[src/rtl/vc_pop_scheduler.sv]
// vc_pop_scheduler: drains two first-word-fall-through virtual-channel FIFOs
// (VC0, VC1) into two destination FIFOs (D0, D1). Arbitrates between the VCs
// with latched burst quotas, routes each word by its destination bit and
// honours destination almost-full backpressure.
//
// Ports:
//   clk, reset                 clock, synchronous active-high reset
//   init                       enable; quotas latched on IDLE -> SERVE0
//   quota_vc0, quota_vc1       burst quotas (0 is treated as 1)
//   vc0_empty, vc1_empty       VC FIFO empty flags
//   vc0_data, vc1_data         VC FIFO head words
//   d0_almost_full, d1_almost_full  destination backpressure
//   vc0_pop, vc1_pop           combinational pop strobes (one-hot or zero)
//   d0_push, d1_push           registered push strobes
//   data_out                   registered word to the destination FIFOs
//   active                     registered, high while serving
//   stall_count                (VC_POP_SCHEDULER_STALL_COUNT_EN only) saturating
//                              count of serving cycles with data but no pop
//
// Optional feature macro: VC_POP_SCHEDULER_STALL_COUNT_EN
module vc_pop_scheduler #(
    parameter int unsigned data_width  = 6,
    parameter int unsigned quota_width = 4
) (
    input  logic                   clk,
    input  logic                   reset,
    input  logic                   init,
    input  logic [quota_width-1:0] quota_vc0,
    input  logic [quota_width-1:0] quota_vc1,
    input  logic                   vc0_empty,
    input  logic                   vc1_empty,
    input  logic [data_width-1:0]  vc0_data,
    input  logic [data_width-1:0]  vc1_data,
    input  logic                   d0_almost_full,
    input  logic                   d1_almost_full,
    output logic                   vc0_pop,
    output logic                   vc1_pop,
    output logic                   d0_push,
    output logic                   d1_push,
    output logic [data_width-1:0]  data_out,
    output logic                   active
`ifdef VC_POP_SCHEDULER_STALL_COUNT_EN
    ,
    output logic [7:0]             stall_count
`endif
);

    localparam int unsigned dest_bit = data_width - 2;

    localparam logic [1:0] st_idle   = 2'd0;
    localparam logic [1:0] st_serve0 = 2'd1;
    localparam logic [1:0] st_serve1 = 2'd2;

    logic [1:0]             state_q,    state_d;
    logic [quota_width-1:0] cnt_q,      cnt_d;
    logic [quota_width-1:0] quota0_q,   quota0_d;
    logic [quota_width-1:0] quota1_q,   quota1_d;
    logic [data_width-1:0]  data_out_q, data_out_d;
    logic                   d0_push_q,  d0_push_d;
    logic                   d1_push_q,  d1_push_d;
    logic                   active_q,   active_d;

    logic                   elig0_c;
    logic                   elig1_c;
    logic [quota_width-1:0] cnt_inc_c;
    logic [data_width-1:0]  pop_word_c;
    logic                   pop_any_c;

    // A VC is eligible when it has a head word whose destination can accept it
    assign elig0_c   = !vc0_empty && !(vc0_data[dest_bit] ? d1_almost_full : d0_almost_full);
    assign elig1_c   = !vc1_empty && !(vc1_data[dest_bit] ? d1_almost_full : d0_almost_full);
    assign cnt_inc_c = (cnt_q == '1) ? cnt_q : cnt_q + quota_width'(1);

    // Next-state, arbitration and push datapath
    always_comb begin
        state_d    = state_q;
        cnt_d      = cnt_q;
        quota0_d   = quota0_q;
        quota1_d   = quota1_q;
        vc0_pop    = 1'b0;
        vc1_pop    = 1'b0;

        case (state_q)
            st_idle: begin
                if (init) begin
                    state_d  = st_serve0;
                    cnt_d    = '0;
                    quota0_d = (quota_vc0 == '0) ? quota_width'(1) : quota_vc0;
                    quota1_d = (quota_vc1 == '0) ? quota_width'(1) : quota_vc1;
                end
            end
            st_serve0: begin
                if (!init) begin
                    state_d = st_idle;
                end else if (elig0_c && ((cnt_q < quota0_q) || !elig1_c)) begin
                    vc0_pop = 1'b1;
                    cnt_d   = cnt_inc_c;
                end else if (elig1_c) begin
                    vc1_pop = 1'b1;
                    state_d = st_serve1;
                    cnt_d   = quota_width'(1);
                end
            end
            st_serve1: begin
                if (!init) begin
                    state_d = st_idle;
                end else if (elig1_c && ((cnt_q < quota1_q) || !elig0_c)) begin
                    vc1_pop = 1'b1;
                    cnt_d   = cnt_inc_c;
                end else if (elig0_c) begin
                    vc0_pop = 1'b1;
                    state_d = st_serve0;
                    cnt_d   = quota_width'(1);
                end
            end
            default: begin
                state_d = st_idle;
            end
        endcase

        pop_any_c  = vc0_pop || vc1_pop;
        pop_word_c = vc0_pop ? vc0_data : vc1_data;
        d0_push_d  = pop_any_c && !pop_word_c[dest_bit];
        d1_push_d  = pop_any_c &&  pop_word_c[dest_bit];
        data_out_d = pop_any_c ? pop_word_c : data_out_q;
        active_d   = (state_d == st_serve0) || (state_d == st_serve1);
    end

    // State and output registers
    always_ff @(posedge clk) begin
        if (reset) begin
            state_q    <= st_idle;
            cnt_q      <= '0;
            quota0_q   <= quota_width'(1);
            quota1_q   <= quota_width'(1);
            data_out_q <= '0;
            d0_push_q  <= 1'b0;
            d1_push_q  <= 1'b0;
            active_q   <= 1'b0;
        end else begin
            state_q    <= state_d;
            cnt_q      <= cnt_d;
            quota0_q   <= quota0_d;
            quota1_q   <= quota1_d;
            data_out_q <= data_out_d;
            d0_push_q  <= d0_push_d;
            d1_push_q  <= d1_push_d;
            active_q   <= active_d;
        end
    end

    assign d0_push  = d0_push_q;
    assign d1_push  = d1_push_q;
    assign data_out = data_out_q;
    assign active   = active_q;

`ifdef VC_POP_SCHEDULER_STALL_COUNT_EN
    logic [7:0] stall_q, stall_d;
    logic       stall_c;

    // A stall is a serving cycle with data waiting but nothing popped,
    // which includes the cycle in which init drops
    assign stall_c = ((state_q == st_serve0) || (state_q == st_serve1)) &&
                     (!vc0_empty || !vc1_empty) && !vc0_pop && !vc1_pop;

    always_comb begin
        stall_d = stall_q;
        if (stall_c && (stall_q != 8'hFF)) begin
            stall_d = stall_q + 8'(1);
        end
    end

    always_ff @(posedge clk) begin
        if (reset) begin
            stall_q <= '0;
        end else begin
            stall_q <= stall_d;
        end
    end

    assign stall_count = stall_q;
`endif

endmodule

[config.mk]
export PLATFORM = ihp-sg13g2
export DESIGN_NAME = vc_pop_scheduler
export DESIGN_NICKNAME = d
export VERILOG_FILES = /design/src/rtl/vc_pop_scheduler.sv
export SDC_FILE = /design/constraint.sdc
export NUM_CORES = 1
export LEC_CHECK = 0
export BUFFER_PORTS_ARGS = -buffer_cell sg13g2_buf_2
export CAP_MARGIN = 10
export CORE_MARGIN = 20
export CORE_UTILIZATION = 25
export CTS_BUF_LIST = sg13g2_buf_16
export DETAILED_ROUTE_END_ITERATION = 8
export GPL_ROUTABILITY_DRIVEN = 0
export SETUP_SLACK_MARGIN = 0.15
export SLEW_MARGIN = 0
export SYNTH_ARGS = -nofsm -noshare
export SYNTH_HDL_FRONTEND = slang
export SYNTH_SLANG_ARGS = --single-unit
export TNS_END_PERCENT = 10
[constraint.sdc]
create_clock -name clk -period 2.54 [get_ports clk]
set_clock_uncertainty 0.2 [all_clocks]
set_input_delay 0.508 -clock clk [delete_from_list [all_inputs] [get_ports clk]]
set_output_delay 0.508 -clock clk [all_outputs]
set_load 0.005 [all_outputs]
==> out/qor.csv, run 1 <==
stage,metric,value,unit
timing,max_freq,0.439,GHz
clock_tree,postCtsSetupBuffers,0,
logic_synthesis,synth_seq_cells,23,
clock_tree,tritoncts,built,
logic_synthesis,synth_area_per_cell,14.6,um^2
timing,period_needed,2.28,ns
floorplan,rows,26,
critical_path,critical_path_arrival,1.57,ns
logic_synthesis,synth.area.top_cells,"dfrbpq_1 (42%), a221oi_1 (8.6%), nand2_1 (6.2%)",
cells_and_area,drive_gt1_share,18.8,%
clock_tree,cts-htree-levels,2,
floorplan,die_area,20700,um^2
timing,drv_slew,0,
power,power_switching_share,16.5,%
route,via_count,1400,
critical_path,critPathLaunch,vc0_data[4],
logic_synthesis,yosysUniqueCellTypes,29,
grt,grt_pass1_wl,9.12,mm
power,p_comb_share,8.5,%
route,first_pass_iters,4,
power,leakage,434,nW
clock_tree,clkSinkCount,23,
floorplan,core_area,10100,um^2
grt,grt_usage,3.95,%
route,via_per_inst,5.60,
logic_synthesis,synth.cell_area,2690,um^2
route,wire_per_inst,22.5,um
power,p_switching,0.164,mW
cells_and_area,syn_to_final_growth,25.3,%
floorplan,taps,0,
critical_path,worstSetupEndpointType,output pin,
cells_and_area,diodes,0,
clock_tree,ctsHoldBuffers,0,
job,maxCapViolations,0,
critical_path,start_kind,input pin,
clock_tree,clk_pin_slew_worst_paths,0.02,ns
clock_tree,clockBufferDepth,2,
floorplan,die_h,144,um
critical_path,critical_path.cell_chain,buf_2 > or2_1 > a21o_1 > or4_1 > a21oi_2 > or2_1 > buf_2,
grt,grt_max_degree,9,
clock_tree,insertion_delay,0.13,ns
timing,tns,0,ns
critical_path,cpPeakStageDelay,0.31,ns
logic_synthesis,ys_warn_count,1,
route,ant_nets,0,
timing,fin_crit_sh,89.8,%
power,internal_power,0.830,mW
grt,antenna_found_initial,0,
grt,overflow,0,
critical_path,worstPathMaxFanout,7,
critical_path,crit_required,1.83,ns
power,clockPowerShare,39.9,%
timing,relSlewSlack,79.1,%
power,seqPwrFrac,51.6,%
timing,tightest_slew,0.523,ns
logic_synthesis,ys_seq_area_share,41.8,%
timing,grt_setup_unrepaired,no,
clock_tree,cts_made_buffers,5,
logic_synthesis,synth_top_cell_by_area,dfrbpq_1,
timing,setup_viol,0,
placement,dp_cells,244,
route,drtIter0Drc,70,
route,routed_wl,5.63,mm
logic_synthesis,netlist_instances,185,
critical_path,r2r_start,cnt_q[3],
placement,io_buffer_count,37,
timing,hold_viol_final,0,
grt,grt_pass1_vias,1491,
min_path,hp-class,flop to flop,
floorplan,start_util,26.6,%
power,pwr_density_cell,295,nW/um^2
critical_path,path_class,input pin to output pin,
placement,dp_hpwl,4.57,mm
clock_tree,cts-resized-gates,0,
floorplan,fp.dieW,144,um
clock_tree,root_buffer,buf_16,
run_status,status,"complete, no violations",
floorplan,pin_count,38,
min_path,hp-start,quota1_q[1],
cells_and_area,final_nets,278,
timing,drv_fanout,0,
cells_and_area,fin_cells,250,
critical_path,cp_slowest_cell,or4_1,
logic_synthesis,synth_top_area_share,41.8,%
route,drc,0,
power,vdd_ir_drop_max,0.00148,V
## cell families (layout without fill, tap and decap cells)
logic type | Yosys count | in the layout | share of synthesized area, %
simple gates | 89 | 89 | 30.1
mux | 1 | 1 | 0.673
buf+inv | 25 | 68 | 7.41
other cells | 1 | 23 | 0.269
compound gates | 46 | 46 | 19.7
flops | 23 | 23 | 41.8
## state kept, by name, indices dropped and copies added (netlist names)
| signal | count |
|---|---|
| data_out | 6 |
| cnt_q | 4 |
| quota0_q | 4 |
| quota1_q | 4 |
| state_q | 2 |
| active | 1 |
| d0_push | 1 |
| d1_push | 1 |
## cells in the final DEF (no fill, tap or decap), types with 4 or more instances in the layout
master,n
and2_1,6
nor2b_1,8
buf_1,10
nand2_1,23
nand2b_1,10
nand3_1,8
dfrbpq_1,23
buf_2,37
or2_1,4
inv_1,16
buf_16,5
nor2_1,6
nor3_1,10
a21oi_1,18
o21ai_1,6
a221oi_1,16
tiehi,23
## worst max-delay path, delay by kind of cell
kind | cells | cell delay [ns]
and+or+nand+nor | 3 | 0.60
AOI/OAI and AO/OA | 2 | 0.27
buffers and inverters | 2 | 0.19
## power groups by stage
stage | registers, mW | logic (mW) | clock network, mW
after floorplan | 0.515 | 0.0539 | 0
after global placement | 0.516 | 0.0838 | 0
after detailed placement | 0.516 | 0.0842 | 0
after CTS | 0.513 | 0.0847 | 0.406
after global routing | 0.514 | 0.0966 | 0.416
final | 0.513 | 0.0848 | 0.397
## path summary, 6_finish.rpt
| check | to | slack (ns) | cells after the start |
|---|---|---|---|
| worst max-delay path | vc0_pop | 0.26 | 7 |
| worst min register to register | quota1_q[1] | 0.10 | 2 |
| worst max register to register | data_out[4] | 0.69 | 9 |
| worst min-delay path | quota1_q[1] | 0.10 | 2 |
## metrics by stage
step                cell area (um^2)  worst slack [ns]  utilization, %  hold WS (ns)  total power [mW]
finish                          3380             0.260            33.3         0.101             0.995
global route                    3380             0.174            33.3         0.135              1.03
CTS                             3380             0.252            33.3         0.103              1.00
detailed placement              3140             0.253            31.0        0.0966             0.601
global placement                3140             0.278            31.0        0.0939             0.600
floorplan                       2850             0.487               -        0.0779             0.569
## routing by layer
metal   wire length [um]  vias to the layer above  GRT usage (%)
Metal1                 -                      779              -
Metal2              3160                      594           10.1
Metal5                 0                        -              0
Metal3              2400                       27           6.20
Metal4                71                        0              0
## Yosys cell counts (all sizes together)
| cell | count |
|---|---|
| and3 | 1 |
| nor2 | 7 |
| o21ai | 6 |
| nand3 | 8 |
| a21o | 3 |
| and2 | 6 |
| mux2 | 1 |
| nand2 | 23 |
| nand4 | 2 |
| dfrbpq | 23 |
| buf | 10 |
| nand2b | 10 |
| nand3b | 3 |
| a221oi | 16 |
| nor2b | 8 |
| nor3 | 10 |
| nor4 | 3 |
| a21oi | 21 |
| or3 | 1 |
| or2 | 4 |
| tiehi | 1 |
| and4 | 1 |
| or4 | 2 |
| inv | 15 |
## cell type report
| type | count | area, um^2 |
|---|---|---|
| inverter | 15 | 81.6 |
| clock buffer | 5 | 227 |
| timing repair buffer | 47 | 408 |
| clock inverter | 1 | 5.44 |
| tie | 23 | 167 |
| multi-input combinational | 136 | 1360 |
| fill | 690 | 6770 |
| sequential | 23 | 1130 |
No activity file was read; power rests on OpenSTA's default activity.
==> inputs of run 2 (changes only) <==
Settings changed: CORE_ASPECT_RATIO set to 0.75, SETUP_SLACK_MARGIN 0.15 to 0.5.
==> out/qor.csv, run 2 (same netlist as run 1, synthesis figures left out) <==
stage,metric,value,unit
cells_and_area,stdcell_area,3500,um^2
cells_and_area,seq_area,1130,um^2
placement,dp_hpwl,4.73,mm
floorplan,start_util,25.9,%
critical_path,worstSetupEndpointType,output pin,
timing,period_needed,2.04,ns
critical_path,critical_path.cell_chain,buf_2 > or2_1 > a21o_2 > or4_1 > a21oi_2 > or2_2 > buf_2,
min_path,hp-start,quota1_q[1],
timing,setup_viol,0,
grt,grt_pass1_vias,1567,
timing,drv_fanout,0,
cells_and_area,final_nets,286,
clock_tree,clockBufferDepth,2,
route,routed_wl,6.10,mm
floorplan,pin_count,38,
cells_and_area,fin_util,33.7,%
cells_and_area,drive_gt1_share,21.3,%
clock_tree,root_buffer,buf_16,
route,ant_nets,0,
route,first_pass_iters,4,
critical_path,path_class,input pin to output pin,
timing,tightest_slew,0.524,ns
min_path,hp-class,flop to flop,
floorplan,die_area,20800,um^2
floorplan,fp.dieW,160,um
cells_and_area,mostFrequentLayoutCells,"buf_2 (38), nand2_1 (23), tiehi (23), dfrbpq_1 (22), a21oi_1 (18)",
cells_and_area,fill_cells,697,
cells_and_area,syn_to_final_growth,30.0,%
floorplan,die_h,130,um
timing,tns,0,ns
timing,grt_setup_unrepaired,yes,
route,drtIter0Drc,89,
grt,overflow,0,
power,leakage,446,nW
cells_and_area,fin_cells,258,
clock_tree,cts-htree-levels,2,
cells_and_area,largest_register_ffs,6,
critical_path,worstPathMaxFanout,4,
power,power_switching_share,17.0,%
clock_tree,ctsHoldBuffers,0,
timing,fin_crit_sh,80.3,%
clock_tree,clk_pin_slew_worst_paths,0.02,ns
grt,grt_max_degree,9,
timing,drv_slew,0,
placement,io_buffer_count,37,
timing,relSlewSlack,79.1,%
grt,grt_usage,4.01,%
critical_path,critPathLaunch,d0_almost_full,
placement,pre_cts_slack,0.333,ns
placement,dpl_cell_area,3140,um^2
power,internal_power,0.837,mW
critical_path,cp_slowest_cell,or4_1,
route,wire_per_inst,23.6,um
floorplan,taps,0,
job,maxCapViolations,0,
route,wl_metal3,2.87,mm
cells_and_area,diodes,0,
critical_path,critical_path_arrival,1.33,ns
timing,max_freq,0.490,GHz
route,wl_metal4,223,um
power,p_comb_share,9.3,%
power,clockPowerShare,39.8,%
timing,hold_viol_final,0,
critical_path,crit_required,1.83,ns
critical_path,start_kind,input pin,
placement,dp_cells,244,
power,pwr_density_cell,288,nW/um^2
power,p_switching,0.171,mW
timing,setup_ws,0.501,ns
critical_path,cpPeakStageDelay,0.21,ns
clock_tree,tritoncts,built,
clock_tree,clkSinkCount,23,
route,via_per_inst,5.78,
run_status,status,"complete, no violations",
route,wl_metal2,3.00,mm
clock_tree,cts_made_buffers,5,
power,vdd_ir_drop_max,0.00362,V
grt,antenna_found_initial,0,
critical_path,r2r_start,cnt_q[0],
cells_and_area,layout_commonest_cell,buf_2,
floorplan,rows,23,
grt,grt_pass1_wl,9.71,mm
clock_tree,insertion_delay,0.13,ns
floorplan,core_area,10400,um^2
critical_path,crit_top_cell,buf_2,
route,via_count,1491,
route,drc,0,
power,seqPwrFrac,50.9,%
cells_and_area,multi_input_area,1370,um^2
run 2: final cells by class:
type	instances	area share [%]
Clock buffer	5	6.47
Clock inverter	1	0.155
Inverter	15	2.33
Multi-Input combinational cell	136	39.2
Sequential cell	23	32.2
Tie cell	23	4.76
Timing Repair Buffer	55	14.9
run 2: final timing paths:
path | end | slack [ns] | cells past startpoint
worst max-delay path | vc0_pop | 0.50 | 7
worst min-delay path | quota1_q[1] | 0.11 | 2
worst max register to register | data_out[2] | 0.67 | 9
worst min register to register | quota1_q[1] | 0.11 | 2
run 2: per-stage QoR:
| stage | hold WS (ns) | power, mW |
|---|---|---|
| after detailed placement | 0.102 | 0.601 |
| after global placement | 0.0974 | 0.600 |
| final | 0.105 | 1.01 |
| after floorplan | 0.0779 | 0.569 |
| after global routing | 0.124 | 1.05 |
| after CTS | 0.108 | 1.01 |
run 2: power by group through the flow:
| stage | combinational [mW] | clock, mW | sequential, mW |
|---|---|---|---|
| floorplan | 0.0539 | 0 | 0.515 |
| global placement | 0.0837 | 0 | 0.516 |
| detailed placement | 0.0838 | 0 | 0.517 |
| CTS | 0.0883 | 0.410 | 0.513 |
| global route | 0.104 | 0.426 | 0.515 |
| finish | 0.0938 | 0.402 | 0.514 |
run 2: timing repair:
action | CTS | global route
setup endpoints to repair | 2 | 4
hold endpoints to repair | 0 | 0
pin swaps | 6 | 8
resized for setup | 5 | 5
setup buffers | 5 | 3
run 2: routing by layer:
layer   part of all wire, %  track usage, %  vias up
Metal5                    0               0        -
Metal2                   49            9.48      658
Metal3                   47            6.87       35
Metal1                    -               -      798
Metal4                  3.7               0        0
run 2: critical path: cells and delay by family:
kind,cells,cell delay (ns)
buffers and inverters,2,0.13
AOI/OAI and AO/OA,2,0.25
and+or+nand+nor,3,0.44
